===== src/rtl/muldiv_unit.sv =====
// Multi-cycle unsigned multiply/divide unit owning the architectural HI/LO
// registers. MULTU uses a shift-add product register, DIVU a restoring
// divider; both take WIDTH iterations. MFHI/MFLO read HI/LO combinationally.

package global_types;
    typedef enum logic [3:0] {
        ADDac, SUBac, ANDac, ORac, XORac, SLTac, SLLac, SRLac,
        MULTUac, DIVUac, MFHIac, MFLOac
    } alu_ctrl_t;
endpackage

module muldiv_unit
    import global_types::*;
#(
    parameter int WIDTH = 32
) (
    input  logic             clk,
    input  logic             rst_n,
    input  logic             en,
    input  alu_ctrl_t        alu_ctrl,
    input  logic [WIDTH-1:0] a,
    input  logic [WIDTH-1:0] b,
    output logic             stall,
    output logic             busy,
    output logic             done,
    output logic             div_by_zero,
    output logic [WIDTH-1:0] hi,
    output logic [WIDTH-1:0] lo,
    output logic [WIDTH-1:0] mf_out
);

    typedef enum logic [1:0] {IDLE, MUL, DIV} state_t;

    state_t           state_q, state_d;
    logic [WIDTH-1:0] count_q, count_d;
    // acc: upper product half (MUL) or partial remainder (DIV)
    logic [WIDTH-1:0] acc_q, acc_d;
    // work: lower product half / multiplier (MUL) or dividend shifting into quotient (DIV)
    logic [WIDTH-1:0] work_q, work_d;
    // opnd: multiplicand (MUL) or divisor (DIV)
    logic [WIDTH-1:0] opnd_q, opnd_d;
    logic [WIDTH-1:0] hi_q, hi_d;
    logic [WIDTH-1:0] lo_q, lo_d;
    logic             done_q, done_d;
    logic             dbz_q, dbz_d;

    logic             md_op;
    logic             last_iter;
    logic [WIDTH:0]   mul_sum;
    logic [WIDTH:0]   div_shift;
    logic [WIDTH:0]   div_diff;

    // Per-iteration datapath: one add-and-shift step and one trial subtraction
    always_comb begin
        mul_sum   = {1'b0, acc_q} + (work_q[0] ? {1'b0, opnd_q} : '0);
        div_shift = {acc_q, work_q[WIDTH-1]};
        div_diff  = div_shift - {1'b0, opnd_q};
        last_iter = (count_q == WIDTH'(WIDTH - 1));
        md_op     = (alu_ctrl == MULTUac) || (alu_ctrl == DIVUac) ||
                    (alu_ctrl == MFHIac)  || (alu_ctrl == MFLOac);
    end

    // Next-state and datapath update for the IDLE/MUL/DIV controller
    always_comb begin
        state_d = state_q;
        count_d = count_q;
        acc_d   = acc_q;
        work_d  = work_q;
        opnd_d  = opnd_q;
        hi_d    = hi_q;
        lo_d    = lo_q;
        dbz_d   = dbz_q;
        done_d  = 1'b0;
        case (state_q)
            IDLE: begin
                if (en && (alu_ctrl == MULTUac || alu_ctrl == DIVUac)) begin
                    dbz_d   = 1'b0;
                    count_d = '0;
                    acc_d   = '0;
                    if (alu_ctrl == MULTUac) begin
                        state_d = MUL;
                        work_d  = b;
                        opnd_d  = a;
                    end else if (b == '0) begin
                        // Divide by zero resolves immediately without iterating
                        hi_d   = a;
                        lo_d   = '1;
                        dbz_d  = 1'b1;
                        done_d = 1'b1;
                    end else begin
                        state_d = DIV;
                        work_d  = a;
                        opnd_d  = b;
                    end
                end
            end
            MUL: begin
                acc_d   = mul_sum[WIDTH:1];
                work_d  = {mul_sum[0], work_q[WIDTH-1:1]};
                count_d = count_q + 1'b1;
                if (last_iter) begin
                    hi_d    = acc_d;
                    lo_d    = work_d;
                    done_d  = 1'b1;
                    count_d = '0;
                    state_d = IDLE;
                end
            end
            DIV: begin
                // Non-negative trial difference means the quotient bit is 1
                if (!div_diff[WIDTH]) begin
                    acc_d  = div_diff[WIDTH-1:0];
                    work_d = {work_q[WIDTH-2:0], 1'b1};
                end else begin
                    acc_d  = div_shift[WIDTH-1:0];
                    work_d = {work_q[WIDTH-2:0], 1'b0};
                end
                count_d = count_q + 1'b1;
                if (last_iter) begin
                    hi_d    = acc_d;
                    lo_d    = work_d;
                    done_d  = 1'b1;
                    count_d = '0;
                    state_d = IDLE;
                end
            end
            default: state_d = IDLE;
        endcase
    end

    // State and register update; reset aborts any operation in flight
    always_ff @(posedge clk or negedge rst_n) begin
        if (!rst_n) begin
            state_q <= IDLE;
            count_q <= '0;
            acc_q   <= '0;
            work_q  <= '0;
            opnd_q  <= '0;
            hi_q    <= '0;
            lo_q    <= '0;
            done_q  <= 1'b0;
            dbz_q   <= 1'b0;
        end else begin
            state_q <= state_d;
            count_q <= count_d;
            acc_q   <= acc_d;
            work_q  <= work_d;
            opnd_q  <= opnd_d;
            hi_q    <= hi_d;
            lo_q    <= lo_d;
            done_q  <= done_d;
            dbz_q   <= dbz_d;
        end
    end

    // Outputs: status flags, stall request and move-from result
    always_comb begin
        busy        = (state_q != IDLE);
        stall       = busy & en & md_op;
        done        = done_q;
        div_by_zero = dbz_q;
        hi          = hi_q;
        lo          = lo_q;
        mf_out      = '0;
        if (alu_ctrl == MFHIac)      mf_out = hi_q;
        else if (alu_ctrl == MFLOac) mf_out = lo_q;
    end

endmodule


===== config.mk =====
export PLATFORM = ihp-sg13g2
export DESIGN_NAME = muldiv_unit
export DESIGN_NICKNAME = d
export VERILOG_FILES = /design/src/rtl/muldiv_unit.sv
export SDC_FILE = /design/constraint.sdc
export NUM_CORES = 1
export LEC_CHECK = 0
export BUFFER_PORTS_ARGS = -buffer_cell sg13g2_buf_2
export CORE_MARGIN = 18
export CORE_UTILIZATION = 25
export DETAILED_ROUTE_END_ITERATION = 10
export HOLD_SLACK_MARGIN = 0.1
export SKIP_CTS_REPAIR_TIMING = 1
export SYNTH_ARGS = -nofsm -noshare
export SYNTH_HDL_FRONTEND = slang
export SYNTH_SLANG_ARGS = --single-unit

===== constraint.sdc =====
create_clock -name clk -period 3.5 [get_ports clk]
set_input_delay 0.35 -clock clk [delete_from_list [all_inputs] [get_ports clk]]
set_output_delay 0.35 -clock clk [all_outputs]
set_load 0.01 [all_outputs]

==> flow_summary.yaml, run 1 <==
run_status:
  outcome: "complete, but fails checks"
  failing_checks: "max-fanout violations"
worst_setup_path:
  critical_path.reg2reg.endpoint: "hi[10]$_DFFE_PN0P_"
  crit_path_frequent_cell: "sg13g2_o21ai_1"
  cpLargestDelayFamily: "compound AO/OA/AOI/OAI gates"
  critPathBufInv: 1
  required_time_worst_endpoint_ns: 3.66
  timing.rr.start: "work_q[31]$_DFFE_PN0P_"
  critical_path.endpoint_type: "flop"
  crit_chain: "nor2b_1 > o21ai_1 > a21o_1 > o21ai_1 > a21o_1 > o21ai_1 > a21oi_1 > a221oi_1 > or4_1 > and4_1 > buf_1 > a21oi_1 > xnor2_1 > a22oi_1 > a22oi_1"
  worst_setup_path_startpoint: "work_q[31]$_DFFE_PN0P_"
  crit_path_top_delay_cell: "sg13g2_a221oi_1"
  timing.setup.critical_path_class: "reg -> reg"
  startpoint_type: "flop"
  cp_data_arrival_time_ns: 3.22
  reg2regPathDepth: 15
  path_max_fanout: 8
  critical_path.max_stage_delay_ns: 0.33
  regToRegSetupSlack_ns: 0.44
placed_design:
  place_ws_ns: 0.463
  dpl.cell_count: 2251
  routabilityCongestion: 0.573
  hpwlAfterDp_um: 61600
  post_placement_cell_area_sq_um: 28800
  io_buffer_count: 170
synthesis:
  syn-cell-area_sq_um: 27500
  synthXorXnorAreaFrac_pct: 6.77
  compound_gate_portion_of_the_synthesized_area_pct: 25.1
  syn_nets: 2160
  synth.ff_latch_count: 196
  synth_cell_type_count: 33
  synthSimpleGateAreaFrac_pct: 20.0
  synth.yosys.seq_area_share_pct: 35.0
  primary_flip_flop_cell_chosen_by_synthesis_mapping: "sg13g2_dfrbpq_1"
  synth.area.mux_share_pct: 3.57
  number_of_cells_produced_by_synthesis: 2089
  synthesis.yosys.warnings: 1
  syn-mean-instance-area_sq_um: 13.1
  synth_comb_area_leader: "compound AO/OA/AOI/OAI gates"
timing:
  setup_violations: 0
  max_freq_mhz: 327
  transition_time_at_the_pin_with_the_least_slew_margin_ns: 1.11
  report.final.hold_viol_count: 0
  final.min_clock_period_ns: 3.06
  slew_headroom_pct: 55.6
  max_fanout_violation_count: 1
  setup_slack_ns: 0.440
  rsz_0062_raised_after_global_routing: "no"
  max_slew_violation_total_from_the_final_report: 0
  period_share_pct: 87.4
  tns_ns: 0
  fin_worst_skew_ns: 0.0173
die:
  floorplan.tapcells: 0
  chip_width_um: 367
  die-height_um: 367
  core_area_sq_um: 109000
  initial_utilization_pct: 25.2
  placement_rows: 87
  pin_count: 171
  full_die_area_sq_um: 135000
routing:
  drt_first_iter_violations: 965
  route.final.wire_length_um: 74800
  drc: 0
  dr_wl_metal3_um: 37000
  wl_metal2_um: 34000
  wl_metal4_um: 3590
  drt_first_pass_iters: 6
  drt.antenna.violating_nets: 0
  detailroute.via_count: 15500
  via_per_inst: 6.73
  avgRoutedWirePerCell_um: 32.5
cells_and_area:
  layout.nets: 2373
  final_common_cell: "sg13g2_a21oi_1"
  finalNonFillerCells: 2304
  drive_gt1_share_pct: 10.1
  final_design_area_no_fill_sq_um: 31000
  diodes: 0
  mostFrequentLayoutCells: "sg13g2_a21oi_1 (241), sg13g2_o21ai_1 (239), sg13g2_buf_1 (235), sg13g2_dfrbpq_1 (196), sg13g2_nand2_1 (185)"
  area_growth_syn_to_layout_pct: 13.0
grt:
  overflow: 0
  grt_start_max_net_pins: 17
  first_pass_grt_wire_length_um: 112000
  number_of_antenna_violations_at_the_first_check_in_global_routing: 4
  global_route_usage_over_all_layers_pct: 7.05
  number_of_global_route_vias_before_repair: 15600
cts:
  cts_tree: "built"
  max-clock-path-buffers: 3
  cts_root_buffer: "sg13g2_buf_16"
  cts_max_level: 5
  path_clk_slew_ns: 0.02
  worstSkewPairLatency_ns: 0.30
  cts_inserted_buffers: 49
  cts_num_sinks: 196
power:
  ir_worst_vdd_uv: 13000
  pwr_cell_area_nw_per_um2: 460
  post-layout-total-power_uw: 14300
  leakagePower_uw: 5.03
worst_hold_path:
  worst_hold_path_type: "in -> async"
job:
  max_cap_violations: 0
## report_power, final
part | internal [uW] | switching, uW
sequential | 4180 | 626
combinational | 2580 | 4030
clock | 2030 | 832
total | 8800 | 5490
## how the worst max path moves through the flow
| stage | end | cells past startpoint |
|---|---|---|
| after floorplan | count_q[31]$_DFFE_PN0P_ | 22 |
| after global placement | acc_q[8]$_DFFE_PN0P_ | 15 |
| after detailed placement | hi[9]$_DFFE_PN0P_ | 15 |
| after CTS | hi[9]$_DFFE_PN0P_ | 15 |
| after global routing | hi[6]$_DFFE_PN0P_ | 15 |
| final | hi[10]$_DFFE_PN0P_ | 15 |
## registers in the layout (all words and copies together) (netlist names)
register,flops
state_q,2
count_q,32
opnd_q,32
acc_q,32
done,1
div_by_zero,1
hi,32
lo,32
work_q,32
## cell type report
class / instances / area (sq um)
fillers: 7369 / 77900
flip-flops and latches: 196 / 9600
inverters: 130 / 708
clock buffers: 49 / 2220
repair buffers: 408 / 3270
clock inverters: 4 / 21.8
multi-input cells: 1517 / 15200
## synthesized netlist by cell type, types with 50 or more instances
cell type	instances	share of area, %
sg13g2_xnor2_1	101	5.3
sg13g2_nor2_1	143	3.8
sg13g2_nand2b_1	55	1.8
sg13g2_inv_1	130	2.6
sg13g2_nand2_1	185	4.9
sg13g2_o21ai_1	239	7.9
sg13g2_a21oi_1	241	8.0
sg13g2_mux2_1	54	3.6
sg13g2_buf_1	217	5.7
sg13g2_dfrbpq_1	196	35
sg13g2_a22oi_1	136	5.4
sg13g2_nand3_1	50	1.7
## worst reg2reg max path: cells and delay by family, from the launching register on
family	cells	stage delay (ns)
and+or+nand+nor	3	0.59
DFF	1	0.25
xor gates and xnor gates	1	0.12
buffers and inverters	1	0.23
AOI/OAI and AO/OA	10	1.73
## logic make-up (layout without fill, tap and decap cells)
logic type,after synthesis,in the layout
muxes,54,54
AOI/OAI and AO/OA,695,695
xor gates and xnor gates,128,128
and+or+nand+nor,640,640
buffers and inverters,376,591
DFF,196,196
## metrics by stage
stage,hold slack (ns),util (%)
after floorplan,0.271,-
after global placement,0.283,26.4
after detailed placement,0.291,26.4
after CTS,0.228,28.5
after global routing,0.210,28.5
final,0.268,28.5
## layer usage
| layer | vias to the layer above | part of all wire, % | global-route usage, % |
|---|---|---|---|
| Metal4 | 13 | 4.8 | 0.263 |
| Metal3 | 519 | 50 | 12.6 |
| Metal2 | 7224 | 46 | 15.6 |
| Metal1 | 7749 | - | - |
| Metal5 | - | 0.13 | 0 |
Note: power is estimated with default switching activity, not from simulation.
==> run 2: changes to the inputs <==
--- a/config.mk
+++ b/config.mk
@@ -7,7 +7,7 @@
 export LEC_CHECK = 0
 export BUFFER_PORTS_ARGS = -buffer_cell sg13g2_buf_2
 export CORE_MARGIN = 18
-export CORE_UTILIZATION = 25
+export CORE_UTILIZATION = 45
 export DETAILED_ROUTE_END_ITERATION = 10
 export HOLD_SLACK_MARGIN = 0.1
 export SKIP_CTS_REPAIR_TIMING = 1
==> run 2 against run 1 <==
Net effect:
- the run still ends with max-fanout violations unresolved
- clock-buffer cell count is the same
- global-route usage grew 5.0 points
- non-clock buffer count shrank 5
- wire length grew 1.1%
- register-to-register slack lost 0.07 ns
- critical path type unchanged
- largest power group unchanged
==> flow_summary.yaml, run 2 (synthesis gave the netlist of run 1 again) <==
grt:
  overflow: 0
  first_pass_grt_wire_length_um: 112000
  number_of_antenna_violations_at_the_first_check_in_global_routing: 0
  grt_start_max_net_pins: 17
  number_of_global_route_vias_before_repair: 15500
  global_route_usage_over_all_layers_pct: 12.1
routing:
  drt_first_pass_iters: 4
  dr_wl_metal3_um: 33500
  drt.antenna.violating_nets: 0
  topRoutingLayerUsed: "Metal5"
  route.final.wire_length_um: 75600
  drc: 0
  drt_first_iter_violations: 1067
  avgRoutedWirePerCell_um: 32.9
  wl_metal2_um: 37500
  via_per_inst: 6.97
  wl_metal4_um: 4560
  detailroute.via_count: 16000
worst_hold_path:
  timing.hold.worst_endpoint: "opnd_q[6]$_DFFE_PN0P_"
  worst_hold_path_type: "in -> reg"
  hold_path_startpoint: "b[6]"
  timing.hold.worst_path_depth: 3
worst_setup_path:
  cp_data_arrival_time_ns: 3.38
  path_max_fanout: 8
  regToRegSetupSlack_ns: 0.37
  timing.rr.start: "acc_q[1]$_DFFE_PN0P_"
  required_time_worst_endpoint_ns: 3.75
  worst_setup_path_startpoint: "acc_q[1]$_DFFE_PN0P_"
  startpoint_type: "flop"
  critical_path.reg2reg.endpoint: "hi[3]$_DFFE_PN0P_"
  critical_path.endpoint_type: "flop"
  reg2regPathDepth: 15
  timing.setup.critical_path_class: "reg -> reg"
die:
  chip_width_um: 283
  die-height_um: 283
  core_area_sq_um: 60600
  full_die_area_sq_um: 80100
  initial_utilization_pct: 45.3
  floorplan.tapcells: 0
  placement_rows: 65
  pin_count: 171
cells_and_area:
  area_growth_syn_to_layout_pct: 10.3
  final_common_cell: "sg13g2_a21oi_1"
  layout.nets: 2368
  final_core_util_pct: 50.0
  mostFrequentLayoutCells: "sg13g2_a21oi_1 (241), sg13g2_o21ai_1 (239), sg13g2_buf_1 (228), sg13g2_dfrbpq_1 (196), sg13g2_nand2_1 (185)"
  drive_gt1_share_pct: 10.2
  diodes: 0
timing:
  setup_violations: 0
  max_slew_violation_total_from_the_final_report: 0
  final.min_clock_period_ns: 3.13
  transition_time_at_the_pin_with_the_least_slew_margin_ns: 0.929
  max_freq_mhz: 319
  max_fanout_violation_count: 1
  rsz_0062_raised_after_global_routing: "no"
  report.final.hold_viol_count: 0
  fin_worst_skew_ns: 0.00995
  tns_ns: 0
  period_share_pct: 89.5
  slew_headroom_pct: 62.9
run_status:
  outcome: "complete, but fails checks"
  failing_checks: "max-fanout violations"
cts:
  cts_inserted_buffers: 49
  worstSkewPairLatency_ns: 0.38
  cts_root_buffer: "sg13g2_buf_8"
  max-clock-path-buffers: 3
  cts_max_level: 5
  cts_num_sinks: 196
  path_clk_slew_ns: 0.03
  cts_tree: "built"
placed_design:
  io_buffer_count: 170
  routabilityCongestion: 0.529
  hpwlAfterDp_um: 61200
power:
  leakagePower_uw: 2.04
  pwr_cell_area_nw_per_um2: 450
  ir_worst_vdd_uv: 14600
job:
  max_cap_violations: 0
-- run 2: cell count changes in the layout (fill, tap and decap cells not counted), sizes merged --
| cell | before | now |
|---|---|---|
| buf | 457 | 452 |
-- run 2: worst max-delay path, stage by stage (launching register included) --
cell and delay [ns]:
sg13g2_dfrbpq_1 0.26, sg13g2_inv_1 0.11, sg13g2_a221oi_1 0.20, sg13g2_a21o_1 0.18, sg13g2_o21ai_1 0.13, sg13g2_a21o_1 0.16, sg13g2_o21ai_1 0.24, sg13g2_a21oi_1 0.18
sg13g2_a221oi_1 0.34, sg13g2_or4_1 0.19, sg13g2_and4_1 0.28, sg13g2_buf_1 0.25, sg13g2_a21oi_1 0.13, sg13g2_xnor2_1 0.12, sg13g2_a22oi_1 0.14, sg13g2_a22oi_1 0.09
-- run 2: final cells by class --
| class | count | area, sq um |
|---|---|---|
| sequential | 196 | 9600 |
| timing repair buffer | 403 | 3250 |
| fill | 3646 | 30300 |
| clock buffer | 49 | 1500 |
| inverter | 130 | 708 |
| multi-input combinational | 1517 | 15200 |
| clock inverter | 4 | 21.8 |
-- run 2: stage by stage --
step	std cells	power [uW]	hold WS [ns]	setup WS, ns	area [sq um]
after floorplan	2089	9560	0.271	0.785	27500
after global placement	2246	11200	0.291	0.621	28800
after detailed placement	2246	11400	0.291	0.433	28800
after CTS	2299	13500	0.155	0.428	30300
after global routing	2299	14400	0.156	0.143	30300
final	2299	13600	0.196	0.368	30300
-- run 2: worst max-delay path by stage --
stage                                    endpoint  slack [ns]  cells past startpoint
final                           hi[3]$_DFFE_PN0P_        0.37                     15
after global routing         acc_q[2]$_DFFE_PN0P_        0.14                     15
after CTS                       hi[3]$_DFFE_PN0P_        0.43                     15
after detailed placement        hi[3]$_DFFE_PN0P_        0.43                     15
after global placement       acc_q[1]$_DFFE_PN0P_        0.62                     15
after floorplan           count_q[31]$_DFFE_PN0P_        0.78                     22
-- run 2: power breakdown --
group	total [uW]	internal (uW)	switching (uW)
logic	6700	2580	4120
clock network	2100	1360	735
registers	4830	4180	656
total	13600	8120	5510
-- run 2: layer usage --
metal   GRT usage (%)  vias to the layer above
Metal5              0                        -
Metal4          0.516                        9
Metal3           19.2                      642
Metal2           29.8                     7637
Metal1              -                     7729
==> run 3: changes to the inputs <==
--- a/config.mk
+++ b/config.mk
@@ -7,7 +7,7 @@
 export LEC_CHECK = 0
 export BUFFER_PORTS_ARGS = -buffer_cell sg13g2_buf_2
 export CORE_MARGIN = 18
-export CORE_UTILIZATION = 45
+export CORE_UTILIZATION = 40
 export DETAILED_ROUTE_END_ITERATION = 10
 export HOLD_SLACK_MARGIN = 0.1
 export SKIP_CTS_REPAIR_TIMING = 1
==> run 3 against run 2 <==
Net effect:
- the run still ends with max-fanout violations unresolved
- critical path depth rose by 1
- worst setup slack worse by 0.025 ns
- maximum frequency fell by 0.78%
- via count is 0.93% higher
- final area grew 0.44%
- sequential power hardly changed
- core utilization shrank 5.4 points
==> flow_summary.yaml, run 3 (synthesis gave the netlist of run 1 again) <==
timing:
  final.min_clock_period_ns: 3.16
  slew_headroom_pct: 67.2
  max_freq_mhz: 317
  tns_ns: 0
  max_slew_violation_total_from_the_final_report: 0
  report.final.hold_viol_count: 0
  setup_violations: 0
  worst_hold_slack_ns: 0.201
  fin_worst_skew_ns: 0.00821
  period_share_pct: 90.2
  transition_time_at_the_pin_with_the_least_slew_margin_ns: 0.822
  rsz_0062_raised_after_global_routing: "no"
  max_fanout_violation_count: 1
run_status:
  outcome: "complete, but fails checks"
  failing_checks: "max-fanout violations"
worst_setup_path:
  worst_setup_path_startpoint: "acc_q[0]$_DFFE_PN0P_"
  startpoint_type: "flop"
  timing.setup.critical_path_class: "reg -> reg"
  critical_path.reg2reg.endpoint: "acc_q[1]$_DFFE_PN0P_"
  required_time_worst_endpoint_ns: 3.74
  crit_chain: "inv_1 > o21ai_1 > a21o_1 > o21ai_1 > a21o_1 > o21ai_1 > a21oi_1 > a221oi_1 > or4_1 > and4_1 > buf_8 > buf_2 > a21oi_1 > xnor2_1 > a22oi_1 > a21oi_1"
  crit_path_top_delay_cell: "sg13g2_a221oi_1"
  reg2regPathDepth: 16
  critical_path.endpoint_type: "flop"
  cp_data_arrival_time_ns: 3.40
  cpLargestDelayFamily: "compound AO/OA/AOI/OAI gates"
  critical_path.max_stage_delay_ns: 0.32
  cp.depth: 16
  crit_end: "acc_q[1]$_DFFE_PN0P_"
  regToRegSetupSlack_ns: 0.34
  timing.rr.start: "acc_q[0]$_DFFE_PN0P_"
  critPathBufInv: 3
  path_max_fanout: 8
placed_design:
  io_buffer_count: 170
  routabilityCongestion: 0.546
  dpl.cell_count: 2252
  hpwlAfterDp_um: 61700
cts:
  cts_num_sinks: 196
  path_clk_slew_ns: 0.03
  cts_inserted_buffers: 49
  worstSkewPairLatency_ns: 0.38
  cts_root_buffer: "sg13g2_buf_8"
  cts_tree: "built"
  max-clock-path-buffers: 3
  cts_max_level: 5
worst_hold_path:
  timing.hold.worst_path_depth: 3
  worst_hold_path_type: "in -> reg"
power:
  ir_worst_vdd_uv: 13900
  leakagePower_uw: 2.51
  pwr_cell_area_nw_per_um2: 448
routing:
  route.final.wire_length_um: 75600
  detailroute.via_count: 16200
  drt.antenna.violating_nets: 0
  avgRoutedWirePerCell_um: 32.8
  wl_metal4_um: 5310
  drt_first_iter_violations: 1272
  drt_first_pass_iters: 5
  via_per_inst: 7.01
  drc: 0
  wl_metal2_um: 37400
  topRoutingLayerUsed: "Metal5"
  dr_wl_metal3_um: 32900
cells_and_area:
  register_area_sq_um: 9600
  finalNonFillerCells: 2305
  drive_gt1_share_pct: 10.7
  layout.nets: 2374
  fillCellCount: 4215
  multiInputGateArea_sq_um: 15200
  area_growth_syn_to_layout_pct: 10.8
  diodes: 0
  mostFrequentLayoutCells: "sg13g2_a21oi_1 (241), sg13g2_o21ai_1 (239), sg13g2_buf_1 (222), sg13g2_dfrbpq_1 (196), sg13g2_nand2_1 (185)"
  final_common_cell: "sg13g2_a21oi_1"
die:
  chip_width_um: 298
  placement_rows: 69
  full_die_area_sq_um: 88800
  initial_utilization_pct: 40.3
  core_area_sq_um: 68200
  pin_count: 171
  die-height_um: 298
  floorplan.tapcells: 0
job:
  max_cap_violations: 0
grt:
  number_of_global_route_vias_before_repair: 15600
  first_pass_grt_wire_length_um: 113000
  number_of_antenna_violations_at_the_first_check_in_global_routing: 0
  grt_start_max_net_pins: 17
  overflow: 0
  global_route_usage_over_all_layers_pct: 10.9
[run 3: cell types whose count changed in the layout (fill, tap and decap cells not counted)]
cell,previous run,this run
sg13g2_buf_1,228,222
sg13g2_buf_2,174,182
sg13g2_buf_8,33,38
sg13g2_buf_4,1,0
[run 3: layout make-up]
| type | count | area share, % |
|---|---|---|
| clock buffers | 49 | 4.94 |
| clock inverters | 4 | 0.0715 |
| inverters | 130 | 2.33 |
| multi-input cells | 1517 | 50.0 |
| flip-flops and latches | 196 | 31.6 |
| repair buffers | 409 | 11.1 |
[run 3: metrics by stage]
step                utilization (%)  instance area, sq um  worst slack (ns)  power (uW)
floorplan                         -                 27500             0.785        9560
global placement               42.4                 28900             0.513       11300
detailed placement             42.4                 28900             0.420       11400
CTS                            44.6                 30400             0.402       13500
global route                   44.6                 30400             0.144       14500
finish                         44.6                 30400             0.344       13600
[run 3: worst min path at each step]
stage                             from                 endpoint
2_1_floorplan  count_q[31]$_DFFE_PN0P_  count_q[31]$_DFFE_PN0P_
3_3_place_gp   count_q[31]$_DFFE_PN0P_  count_q[31]$_DFFE_PN0P_
3_5_place_dp        lo[25]$_DFFE_PN0P_       lo[25]$_DFFE_PN0P_
4_1_cts                          a[13]       hi[13]$_DFFE_PN0P_
5_1_grt                          a[11]       hi[11]$_DFFE_PN0P_
6_report                         a[13]       hi[13]$_DFFE_PN0P_
[run 3: report_power, final]
part	switching (uW)	internal (uW)
combinational	4090	2620
sequential	654	4180
clock	730	1360
total	5480	8160
[run 3: per-layer routing]
metal,up-vias,track usage [%]
Metal4,13,0.559
Metal2,7615,27.3
Metal5,-,0
Metal1,7760,-
Metal3,778,16.9
[run 3: worst register-to-register path: stages, from the launching register on]
cell             delay (ns)
sg13g2_dfrbpq_1        0.25
sg13g2_inv_1           0.14
sg13g2_o21ai_1         0.17
sg13g2_a21o_1          0.17
sg13g2_o21ai_1         0.15
sg13g2_a21o_1          0.16
sg13g2_o21ai_1         0.24
sg13g2_a21oi_1         0.17
sg13g2_a221oi_1        0.32
sg13g2_or4_1           0.18
sg13g2_and4_1          0.32
sg13g2_buf_8           0.15
sg13g2_buf_2           0.14
sg13g2_a21oi_1         0.11
sg13g2_xnor2_1         0.12
sg13g2_a22oi_1         0.14
sg13g2_a21oi_1         0.11
